--- src/rtl/dsp_simd_pkg.sv ---
// Shared widths and the result record for the SIMD DSP result collector.
package dsp_simd_pkg;
  localparam int LANE_A_W = 10;
  localparam int LANE_B_W = 9;
  localparam int LANE_Z_W = 19;
  localparam int PROD_W   = 16;

  typedef struct packed {
    logic [1:0]          err;
    logic [2*PROD_W-1:0] data;
  } result_t;
endpackage

--- src/rtl/dsp_simd_result_fifo.sv ---
// Synchronous result FIFO with occupancy count; pointers carry an extra wrap bit.
module dsp_simd_result_fifo
  import dsp_simd_pkg::*;
#(
  parameter int DEPTH = 4,
  localparam int AW = $clog2(DEPTH)
) (
  input  logic    clk,
  input  logic    rst_n,
  input  logic    push,
  input  result_t wdata,
  input  logic    pop,
  output result_t rdata,
  output logic [AW:0] count,
  output logic    empty
);
  localparam logic [AW:0] PTR_ONE = (AW+1)'(1);

  result_t     mem [DEPTH];
  logic [AW:0] wptr, rptr;
  logic        full, do_pop;

  assign empty  = (wptr == rptr);
  assign full   = (wptr[AW] != rptr[AW]) && (wptr[AW-1:0] == rptr[AW-1:0]);
  assign count  = wptr - rptr;
  assign do_pop = pop && !empty;
  assign rdata  = empty ? '0 : mem[rptr[AW-1:0]];

  always_ff @(posedge clk or negedge rst_n) begin
    if (!rst_n) begin
      wptr <= '0;
      rptr <= '0;
      for (int i = 0; i < DEPTH; i++) mem[i] <= '0;
    end else begin
      if (push) begin
        mem[wptr[AW-1:0]] <= wdata;
        wptr <= wptr + PTR_ONE;
      end
      if (do_pop) rptr <= rptr + PTR_ONE;
    end
  end

  // The upstream credit check must make this unreachable.
  assert property (@(posedge clk) disable iff (!rst_n) !(push && full));
endmodule

--- src/rtl/dsp_simd_result_collector.sv ---
// Issue/collect wrapper for two DSP lanes in SIMD unsigned 8x8 multiply mode.
// Tracks issued pairs through the DSP latency and queues products behind a credit check.
module dsp_simd_result_collector
  import dsp_simd_pkg::*;
#(
  parameter int DSP_LATENCY = 1,
  parameter int FIFO_DEPTH  = 4
) (
  input  logic                clock_i,
  input  logic                reset_n_i,
  input  logic                op_valid_i,
  output logic                op_ready_o,
  input  logic [7:0]          op_a0_i,
  input  logic [7:0]          op_b0_i,
  input  logic [7:0]          op_a1_i,
  input  logic [7:0]          op_b1_i,
  output logic [LANE_A_W-1:0] dsp_a0_o,
  output logic [LANE_B_W-1:0] dsp_b0_o,
  output logic [LANE_A_W-1:0] dsp_a1_o,
  output logic [LANE_B_W-1:0] dsp_b1_o,
  input  logic [LANE_Z_W-1:0] dsp_z0_i,
  input  logic [LANE_Z_W-1:0] dsp_z1_i,
  output logic                res_valid_o,
  input  logic                res_ready_i,
  output logic [2*PROD_W-1:0] res_data_o,
  output logic [1:0]          res_err_o
);
  localparam int CW = $clog2(FIFO_DEPTH) + 1;

  logic [DSP_LATENCY-1:0] vpipe;
  logic [CW-1:0]          count, inflight;
  logic [CW:0]            credit_used;
  logic                   fire, capture, empty;
  result_t                wr_res, rd_res;

  assign dsp_a0_o = {{(LANE_A_W-8){1'b0}}, op_a0_i};
  assign dsp_b0_o = {{(LANE_B_W-8){1'b0}}, op_b0_i};
  assign dsp_a1_o = {{(LANE_A_W-8){1'b0}}, op_a1_i};
  assign dsp_b1_o = {{(LANE_B_W-8){1'b0}}, op_b1_i};

  always_comb begin
    inflight = '0;
    for (int i = 0; i < DSP_LATENCY; i++) inflight = inflight + CW'(vpipe[i]);
  end

  // Credits count both queued and in-flight results, so a capture never meets a full FIFO.
  assign credit_used = {1'b0, count} + {1'b0, inflight};
  assign op_ready_o  = credit_used < (CW+1)'(FIFO_DEPTH);
  assign fire        = op_valid_i && op_ready_o;
  assign capture     = vpipe[DSP_LATENCY-1];

  always_ff @(posedge clock_i or negedge reset_n_i) begin
    if (!reset_n_i) vpipe <= '0;
    else            vpipe <= DSP_LATENCY'({vpipe, fire});
  end

  assign wr_res.err  = {|dsp_z1_i[LANE_Z_W-1:PROD_W], |dsp_z0_i[LANE_Z_W-1:PROD_W]};
  assign wr_res.data = {dsp_z1_i[PROD_W-1:0], dsp_z0_i[PROD_W-1:0]};

  dsp_simd_result_fifo #(
    .DEPTH(FIFO_DEPTH)
  ) u_fifo (
    .clk   (clock_i),
    .rst_n (reset_n_i),
    .push  (capture),
    .wdata (wr_res),
    .pop   (res_ready_i),
    .rdata (rd_res),
    .count (count),
    .empty (empty)
  );

  assign res_valid_o = !empty;
  assign res_data_o  = rd_res.data;
  assign res_err_o   = rd_res.err;
endmodule
--- config.mk ---
export PLATFORM = ihp-sg13g2
export DESIGN_NAME = dsp_simd_result_collector
export DESIGN_NICKNAME = d
export VERILOG_FILES = /design/src/rtl/dsp_simd_pkg.sv /design/src/rtl/dsp_simd_result_fifo.sv /design/src/rtl/dsp_simd_result_collector.sv
export SDC_FILE = /design/constraint.sdc
export NUM_CORES = 1
export LEC_CHECK = 0
export ABC_AREA = 1
export BUFFER_PORTS_ARGS = -buffer_cell sg13g2_buf_2
export CAP_MARGIN = 20
export CELL_PAD_IN_SITES_DETAIL_PLACEMENT = 1
export CELL_PAD_IN_SITES_GLOBAL_PLACEMENT = 1
export CORE_ASPECT_RATIO = 0.75
export CORE_MARGIN = 20
export CORE_UTILIZATION = 47
export CTS_CLUSTER_DIAMETER = 60
export DETAILED_ROUTE_END_ITERATION = 12
export PLACE_DENSITY_LB_ADDON = 0.1
export SYNTH_ARGS = -nofsm -noshare
export SYNTH_HDL_FRONTEND = slang
export SYNTH_SLANG_ARGS = --single-unit
export TNS_END_PERCENT = 100
--- constraint.sdc ---
create_clock -name clock_i -period 1.8 [get_ports clock_i]
set_input_delay 0.27 -clock clock_i [delete_from_list [all_inputs] [get_ports clock_i]]
set_output_delay 0.27 -clock clock_i [all_outputs]
set_load 0.01 [all_outputs]
==> results.cfg, run 1 <==
[outcome]
status = finished, violations left
violations = fanout limit

[worst_setup_path]
cp-end-kind = primary output
cp.depth = 7
reg2reg_from = capture
critPathRequiredTime_ps = 1530
critical_path_buf_inv_count = 4
r2r_cells = 7
max_stage_delay_ps = 230
critPathMostFrequentCell = buf_2
r2r_end = u_fifo.mem[96]
slowest_stage = dfrbpq_2
worstSetupStartpointType = flip-flop
crit_family = buffers and inverters
crit_type = flip-flop to primary output
r2r_setup_slack_ps = 390
crit_chain = buf_1 -> buf_2 -> buf_2 -> nand2_1 -> a22oi_1 -> a21oi_1 -> buf_2
critPathArrivalTime_ps = 1410
critical_path.max_fanout = 8

[grt]
antenna_found_initial = 0
track_usage_pct = 9.17
grt_pass1_vias = 6475
globalRouteOverflowTotal = 0
grt_max_degree = 17
grt_pass1_wl_um = 44400

[sta]
hold_viol = 0
fmax_ghz = 0.594
setup_slack_ps = 116
finalCritPeriodShare_pct = 93.5
setup_viol = 0
drv_fanout = 1
period_needed_ps = 1680
tightest_slew_ps = 328
slew-limit-headroom_pct = 86.9
setup-tns-final_ps = 0
drv_slew = 0
fin_skew_ps = 7.82
rsz0062_at_grt = no

[drt]
wl_metal3_um = 12800
routed.top_layer = Metal5
drc = 0
antenna_left = 0
wl_per_cell_um = 28.9
drt-initial-drc-count = 271
dr_total_vias = 6007
wl_metal2_um = 15300
vias_per_cell = 6.08
first_pass_iters = 4
wl_metal4_um = 487
wl_um = 28500

[clocking]
cts.path.max_buffers = 3
cts_hold_buf = 0
clk_latency_ps = 370
cts-root-buf = buf_8
clock_sinks = 143
clk_pin_slew_ps = 30
cts_made_buffers = 49
cts_max_level = 5
cts_tree = built

[layout]
fill_cells = 1730
layout_common_cells = 155 x nand2_1, 139 x dfrbpq_1, 107 x o21ai_1
stdcell_count = 988
final_layout_size_suffix_gt1_share_pct = 16.7
insertedDiodeCount = 0
final_common_cell = nand2_1
area_growth_pct = 17.8
finalNetCount = 1049
utilization_pct = 58.1

[placement]
globalplace.congestion = 0.493
portBuffers = 77
placement.setup.worst_slack_ps = 271
dp_hpwl_um = 21200
dpl.cell_count = 919

[logic_synthesis]
synth_area_sq_um = 12700
avgSynthCellArea_sq_um = 15.5
syn_inst = 818
ys_types = 27
ys.warnings.count = 1
ys_ff_latch = 143
synth_seq_area_share_pct = 55.1

[die]
fp.dieArea_sq_um = 41900
taps = 0
die_y_um = 182
floorplan.initialDensity_pct = 49.3
core_sq_um = 25800
num_rows = 36
die_w_um = 230
ioPinCount = 148

[power_and_ir_drop]
ir_worst_vdd_uv = 12300
sequentialPowerShare_pct = 45.3
p_int_mw = 10.8
pwr-share-clk_pct = 25.3
netSwitchingFraction_pct = 28.8
comb_power_share_pct = 29.4
power.static_leakage_nw = 676
p_switching_mw = 4.37
cellPowerDensity_nw_per_um2 = 1010

[run]
maxCapViolations = 0

[hold_path]
min_path_type = primary input to flip-flop
holdCritStartpoint = op_valid_i
whs_path_depth = 3
holdPathEnd = capture
==> worst register-to-register path, delay by kind of cell (launching register included) <==
family                 cells  stage delay, ps
flip-flops                 1             230
AO/OA/AOI/OAI              1              60
buffers and inverters      4             690
AND/OR/NAND/NOR            2             290
==> how the worst max path moves through the flow <==
stage                               from             end  slack [ps]
after floorplan           u_fifo.rptr[1]    res_err_o[0]         740
after global placement    u_fifo.rptr[1]  res_data_o[24]         330
after detailed placement  u_fifo.rptr[1]  res_data_o[18]         270
after CTS                 u_fifo.rptr[0]  res_data_o[18]          20
after global routing      u_fifo.rptr[0]   res_data_o[8]          10
final                     u_fifo.rptr[0]  res_data_o[18]         120
==> layout make-up <==
cell class / count / area, sq um / area share, %
clock buffers: 49 / 1500 / 10.0
clock inverters: 15 / 81.6 / 0.545
inverters: 94 / 548 / 3.66
multi-input cells: 491 / 4190 / 27.9
flip-flops and latches: 143 / 7010 / 46.8
tie cells: 6 / 43.5 / 0.291
repair buffers: 190 / 1600 / 10.7
==> metal layers <==
metal	track usage [%]	vias to the layer above
Metal1	-	3046
Metal2	22.1	2890
Metal3	14.9	69
Metal4	0.404	2
Metal5	0	-
==> Yosys cell counts (all sizes together) <==
| cell | n | share of area, % |
|---|---|---|
| nand2 | 161 | 9.3 |
| a21oi | 98 | 7.0 |
| nand2b | 1 | 0.071 |
| xnor2 | 3 | 0.34 |
| a22oi | 30 | 2.6 |
| nor2 | 70 | 4.1 |
| buf | 89 | 7.6 |
| o21ai | 107 | 7.6 |
| nor2b | 4 | 0.31 |
| inv | 94 | 4.3 |
| nand3 | 4 | 0.29 |
| xor2 | 4 | 0.46 |
| tielo | 1 | 0.057 |
| dfrbpq | 143 | 55 |
| mux2 | 2 | 0.29 |
| or3 | 2 | 0.20 |
| nor3 | 5 | 0.36 |
==> power by group through the flow <==
stage	clock, mW	sequential (mW)	combinational [mW]
CTS	3.86	6.86	4.49
global route	4.02	6.96	5.02
floorplan	0	6.69	2.88
finish	3.83	6.87	4.45
global placement	0	6.84	4.25
detailed placement	0	6.87	4.40
==> logic make-up (layout without fill, tap and decap cells) <==
| logic type | after synthesis | after routing | synth area share [%] |
|---|---|---|---|
| AND/OR/NAND/NOR | 247 | 247 | 14.6 |
| AO/OA/AOI/OAI | 235 | 235 | 17.2 |
| buffers and inverters | 183 | 348 | 12.0 |
| flip-flops | 143 | 143 | 55.1 |
| XOR/XNOR | 7 | 7 | 0.799 |
| multiplexers | 2 | 2 | 0.285 |
| other | 1 | 6 | 0.0571 |
==> per-stage QoR <==
step | instance area [sq um] | hold WS (ps) | total power, mW
after floorplan | 12800 | 266 | 9.58
after global placement | 13300 | 277 | 11.1
after detailed placement | 13300 | 281 | 11.3
after CTS | 15000 | 24.7 | 15.2
after global routing | 15000 | 24.4 | 16.0
final | 15000 | 48.0 | 15.1
==> flip-flops by register name, summed over array words and instances, names as in the netlist <==
register,flops
u_fifo.mem,136
u_fifo.rptr,3
u_fifo.wptr,3
capture,1
==> timing repair <==
item	4_1_cts	5_1_grt
setup buffers	4	1
pin swaps	1	1
endpoints found under the setup margin	30	26
gates resized for setup	10	9
No activity file was read; power rests on OpenSTA's default activity.
==> run 2, diff against run 1 <==
- SYNTH_HIERARCHICAL: unset -> 1
==> run 2 against run 1 <==
  * The flow still finishes with violations (fanout limit)
  * Total power up 3.8%
  * Fmax up 0.28%
  * Die area up 0.96%
  * Sequential power up 3%
  * Critical path depth up 1
  * Clock skew down 4.2 ps
  * Non-clock buffer count up 2
  * Cell area up 0.78%
  * Synthesized cell count down 2.0%
  * Via count down 1.2%
  * Register-to-register slack better by 160 ps
  * Largest power group unchanged
  * Highest routed layer is now Metal4
==> results.cfg, run 2 <==
[outcome]
status = finished, violations left
violations = fanout limit

[sta]
finalCritPeriodShare_pct = 93.3
drv_slew = 0
period_needed_ps = 1680
setup_slack_ps = 121
fin_skew_ps = 3.65
tightest_slew_ps = 359
setup_viol = 0
slew-limit-headroom_pct = 85.7
rsz0062_at_grt = no
setup-tns-final_ps = 0
drv_fanout = 1
fmax_ghz = 0.596
hold_viol = 0

[clocking]
cts_tree = built
cts_max_level = 5
cts-root-buf = buf_8
clk_pin_slew_ps = 20
clock_sinks = 143
cts_made_buffers = 49
cts.path.max_buffers = 3
cts_hold_buf = 0
clk_latency_ps = 370

[drt]
first_pass_iters = 4
drt-initial-drc-count = 243
wl_metal4_um = 309
antenna_left = 0
vias_per_cell = 6.11
drc = 0
routed.top_layer = Metal4
wl_per_cell_um = 28.6
dr_total_vias = 5934
wl_metal3_um = 11900
wl_metal2_um = 15600
wl_um = 27800

[die]
num_rows = 37
die_y_um = 183
taps = 0
die_w_um = 231
ioPinCount = 148
floorplan.initialDensity_pct = 48.3
fp.dieArea_sq_um = 42400
core_sq_um = 26700

[placement]
dpl.cell_count = 898
dp_hpwl_um = 20600
globalplace.congestion = 0.517
portBuffers = 77
placement.setup.worst_slack_ps = 223

[layout]
layout_common_cells = 163 x nand2_1, 155 x o21ai_1, 140 x dfrbpq_1
top_regs = u_fifo/mem x136, u_fifo/rptr x3, u_fifo/wptr x3
stdcell_count = 971
final_common_cell = nand2_1
regMostFlops = u_fifo/mem
finalNetCount = 1032
insertedDiodeCount = 0
utilization_pct = 56.6
area_growth_pct = 17.3
largest_reg_flops = 136
final_layout_size_suffix_gt1_share_pct = 20.7

[hold_path]
holdCritStartpoint = op_valid_i
min_path_type = primary input to flip-flop

[logic_synthesis]
netlist_top_cells_count = 163 x nand2_1, 155 x o21ai_1, 143 x dfrbpq_1
synth-main-ff-cell = dfrbpq_1
synth_area_sq_um = 12900
ys.warnings.count = 4
synth_top_area_cell = dfrbpq_1
ys_ff_latch = 143
yosys-top-cells-area = dfrbpq_1 54%, o21ai_1 11%, nand2_1 9.2%
avgSynthCellArea_sq_um = 16.0
yosysMostFrequentCell = nand2_1
synth_top_area_share_pct = 54.4
synth_seq_area_share_pct = 54.4
ys_types = 27
syn_inst = 802

[grt]
grt_max_degree = 17
grt_pass1_vias = 6400
grt_pass1_wl_um = 44000
antenna_found_initial = 0
track_usage_pct = 8.86
globalRouteOverflowTotal = 0

[power_and_ir_drop]
p_total_mw = 15.7
ir_worst_vdd_uv = 27900
power.static_leakage_nw = 734
cellPowerDensity_nw_per_um2 = 1040

[worst_setup_path]
critPathCapture = res_data_o[12]
crit_family = buffers and inverters
critical_path_buf_inv_count = 4
reg2reg_from = capture
max_stage_delay_ps = 220
crit_type = flip-flop to primary output
r2r_setup_slack_ps = 550
slowest_stage = dfrbpq_2
worstSetupStartpointType = flip-flop
critPathArrivalTime_ps = 1410
r2r_cells = 6
crit_chain = buf_4 -> buf_2 -> buf_2 -> nor2_1 -> a21oi_1 -> a21oi_1 -> a21oi_2 -> buf_2
critical_path.max_fanout = 7
critPathMostFrequentCell = buf_2
cp.depth = 8
critPathRequiredTime_ps = 1530
cp-end-kind = primary output
startpoint = u_fifo/rptr[0]
r2r_end = u_fifo/mem[64]

[run]
maxCapViolations = 0
-- run 2: cell count changes after synthesis, sizes merged, moves of 21 or more --
cell / before / now
o21ai: 107 / 155
nor2: 70 / 38
inv: 94 / 70
a21oi: 98 / 76
nor2b: 4 / 26
a22oi: 30 / 9
-- run 2: worst min path at each step --
stage / cells after the start / end / slack, ps
floorplan: 2 / u_fifo/mem[0] / 270
global placement: 2 / u_fifo/mem[57] / 280
detailed placement: 2 / u_fifo/mem[15] / 280
CTS: 3 / capture / 40
global route: 3 / capture / 40
finish: 3 / capture / 60
-- run 2: logic make-up after synthesis --
group	synth area share (%)
AOI/OAI and AO/OA	19.2
other	0.0564
buffers and inverters	11.1
DFF	54.4
and+or+nand+nor	14.2
xor gates and xnor gates	1.02
-- run 2: report_power, final --
| part | switching, mW | internal [mW] |
|---|---|---|
| clock | 1.16 | 2.66 |
| combinational | 2.86 | 1.99 |
| sequential | 0.566 | 6.49 |
| total | 4.59 | 11.1 |
-- run 2: stage by stage --
stage | hold WS [ps] | area [sq um]
global route | 35.4 | 15100
detailed placement | 280 | 13400
floorplan | 265 | 12900
finish | 58.9 | 15100
CTS | 43.3 | 15000
global placement | 275 | 13400
-- run 2: area by class of cell --
type                            instances  area (sq um)
Sequential cell                       143          7010
Clock inverter                         15          81.6
Inverter                               70           408
Fill cell                            1762         11600
Multi-Input combinational cell        496          4430
Timing Repair Buffer                  192          1620
Tie cell                                6          43.5
Clock buffer                           49          1500
-- run 2: routing by layer --
metal / up-vias / track usage (%)
Metal2: 2860 / 23.0
Metal3: 67 / 13.4
Metal5: - / 0
Metal1: 3007 / -
Metal4: 0 / 0.178
-- run 2: what timing repair did --
action | CTS | global route
endpoints found under the setup margin | 35 | 29
pin swaps | 2 | 3
setup buffers | 4 | 5
resized for setup | 13 | 9
-- run 2: tightest hold or removal path, delay by kind of cell --
family	cells	cell delay, ps
AND/OR/NAND/NOR	1	30
buffers and inverters	2	100
==> run 3, diff against run 2 <==
- CORE_ASPECT_RATIO: 0.75 -> unset
- MAX_ROUTING_LAYER: unset -> Metal4
==> run 3 against run 2 <==
  * The flow still finishes with violations (fanout limit)
  * Worst setup slack worse by 44 ps
  * First-iteration DRC count is 3.3% higher
  * Fmax is 2.6% lower
  * Die area is 0.32% lower
  * Clock power hardly changed
  * Wire length is 1.7% higher
  * Highest routed layer unchanged
  * Register-to-register slack worse by 80 ps
  * Sequential cell count stayed put
  * Cell area is 0.13% higher
  * Total power is 0.68% higher
==> results.cfg, run 3 (synthesis gave the netlist of run 2 again) <==
[die]
fp.dieArea_sq_um = 42200
floorplan.initialDensity_pct = 47.9
die_w_um = 205
num_rows = 43
die_y_um = 205
ioPinCount = 148
core_sq_um = 26800
taps = 0

[drt]
wl_metal2_um = 15700
antenna_left = 0
drc = 0
vias_per_cell = 6.10
drt-initial-drc-count = 251
wl_per_cell_um = 29.1
wl_metal4_um = 329
wl_um = 28200
wl_metal3_um = 12200
dr_total_vias = 5908
first_pass_iters = 4

[layout]
area_growth_pct = 17.5
top_regs = u_fifo/mem x136, u_fifo/rptr x3, u_fifo/wptr x3
finalNetCount = 1030
layout_common_cells = 162 x nand2_1, 155 x o21ai_1, 139 x dfrbpq_1
insertedDiodeCount = 0
fin_area_sq_um = 15100
stdcell_count = 969
fill_cells = 1771
largest_reg_flops = 136
final_common_cell = nand2_1
final_layout_size_suffix_gt1_share_pct = 20.7
regMostFlops = u_fifo/mem

[worst_setup_path]
critical_path.max_fanout = 8
cp-end-kind = primary output
critical_path_buf_inv_count = 5
max_stage_delay_ps = 230
crit_type = flip-flop to primary output
critPathArrivalTime_ps = 1450
critPathRequiredTime_ps = 1530
crit_chain = xnor2_1 -> nand3_1 -> buf_4 -> inv_8 -> buf_1 -> buf_8 -> a21oi_1 -> buf_2
worstSetupStartpointType = flip-flop
crit_family = buffers and inverters
slowest_stage = dfrbpq_2

[placement]
postPlaceCellArea_sq_um = 13300
dp_hpwl_um = 20900
dpl.cell_count = 892
globalplace.congestion = 0.634
portBuffers = 77

[sta]
hold_viol = 0
setup_viol = 0
drv_fanout = 1
drv_slew = 0
tightest_slew_ps = 314
slew-limit-headroom_pct = 87.5
setup-tns-final_ps = 0
fin_skew_ps = 10.7
fmax_ghz = 0.580
finalCritPeriodShare_pct = 95.7
period_needed_ps = 1720

[grt]
antenna_found_initial = 0
grt_max_degree = 17
grt_pass1_wl_um = 44100
globalRouteOverflowTotal = 0
grt_pass1_vias = 6425
track_usage_pct = 12.6

[power_and_ir_drop]
cellPowerDensity_nw_per_um2 = 1050
ir_worst_vdd_uv = 16600
p_total_mw = 15.8
power.static_leakage_nw = 748

[clocking]
cts_made_buffers = 49
cts_max_level = 5
cts-root-buf = buf_8
cts_tree = built
clock_sinks = 143
cts_hold_buf = 0
clk_pin_slew_ps = 30
clk_latency_ps = 370
cts.path.max_buffers = 3

[hold_path]
min_path_type = primary input to flip-flop

[run]
maxCapViolations = 0

[outcome]
violations = fanout limit
status = finished, violations left
-- run 3: cell count changes in the layout (fill, tap and decap cells not counted) --
cell / change
dfrbpq_2: +1
buf_2: -4
nand2_2: +1
buf_8: +2
dfrbpq_1: -1
inv_2: -1
inv_4: +1
nand2_1: -1
-- run 3: per-stage QoR --
stage,hold WS [ps],setup WS (ps),utilization [%]
after detailed placement,281,202,49.6
after global routing,58.8,-40.6,56.3
after floorplan,265,731,-
after CTS,55.8,0.0346,55.9
after global placement,276,275,49.6
final,83.1,77.0,56.3
-- run 3: worst paths after layout --
kind,from,endpoint,slack (ps),cells past startpoint
setup / recovery,u_fifo/rptr[1],res_data_o[0],80,8
hold / removal,op_valid_i,capture,80,3
setup reg to reg,capture,u_fifo/mem[46],470,6
hold reg to reg,u_fifo/mem[20],u_fifo/mem[20],290,2
max in group asynchronous,reset_n_i,u_fifo/mem[73],1090,3
min in group asynchronous,reset_n_i,u_fifo/mem[29],320,2
-- run 3: timing repair --
action / 4_1_cts / 5_1_grt
pin swaps: 4 / 3
endpoints found under the hold margin: 0 / 0
resized for setup: 16 / 14
setup endpoints to repair: 36 / 36
setup buffers: 6 / 7
-- run 3: power by group --
| part | switching (mW) | internal, mW | total, mW |
|---|---|---|---|
| clock network | 1.18 | 2.66 | 3.84 |
| registers | 0.567 | 6.49 | 7.06 |
| logic | 2.86 | 2.08 | 4.93 |
| total | 4.60 | 11.2 | 15.8 |
-- run 3: cell type report --
class	instances	area, sq um	area share [%]
Clock buffer	49	1500	9.95
Timing Repair Buffer	190	1630	10.8
Sequential cell	143	7010	46.4
Multi-Input combinational cell	496	4430	29.3
Inverter	70	412	2.72
Clock inverter	15	81.6	0.540
Tie cell	6	43.5	0.288
-- run 3: worst register-to-register path: stages, from the launching register on --
cell and delay (ps):
dfrbpq_1 260, inv_1 100, nor2_2 80, nand2_1 230, buf_2 220, buf_1 180, o21ai_1 130
-- run 3: routing by layer --
layer / global-route usage (%) / part of all wire [%]
Metal2: 23.5 / 56
Metal3: 13.9 / 43
Metal4: 0.107 / 1.2
Metal5: - / 0
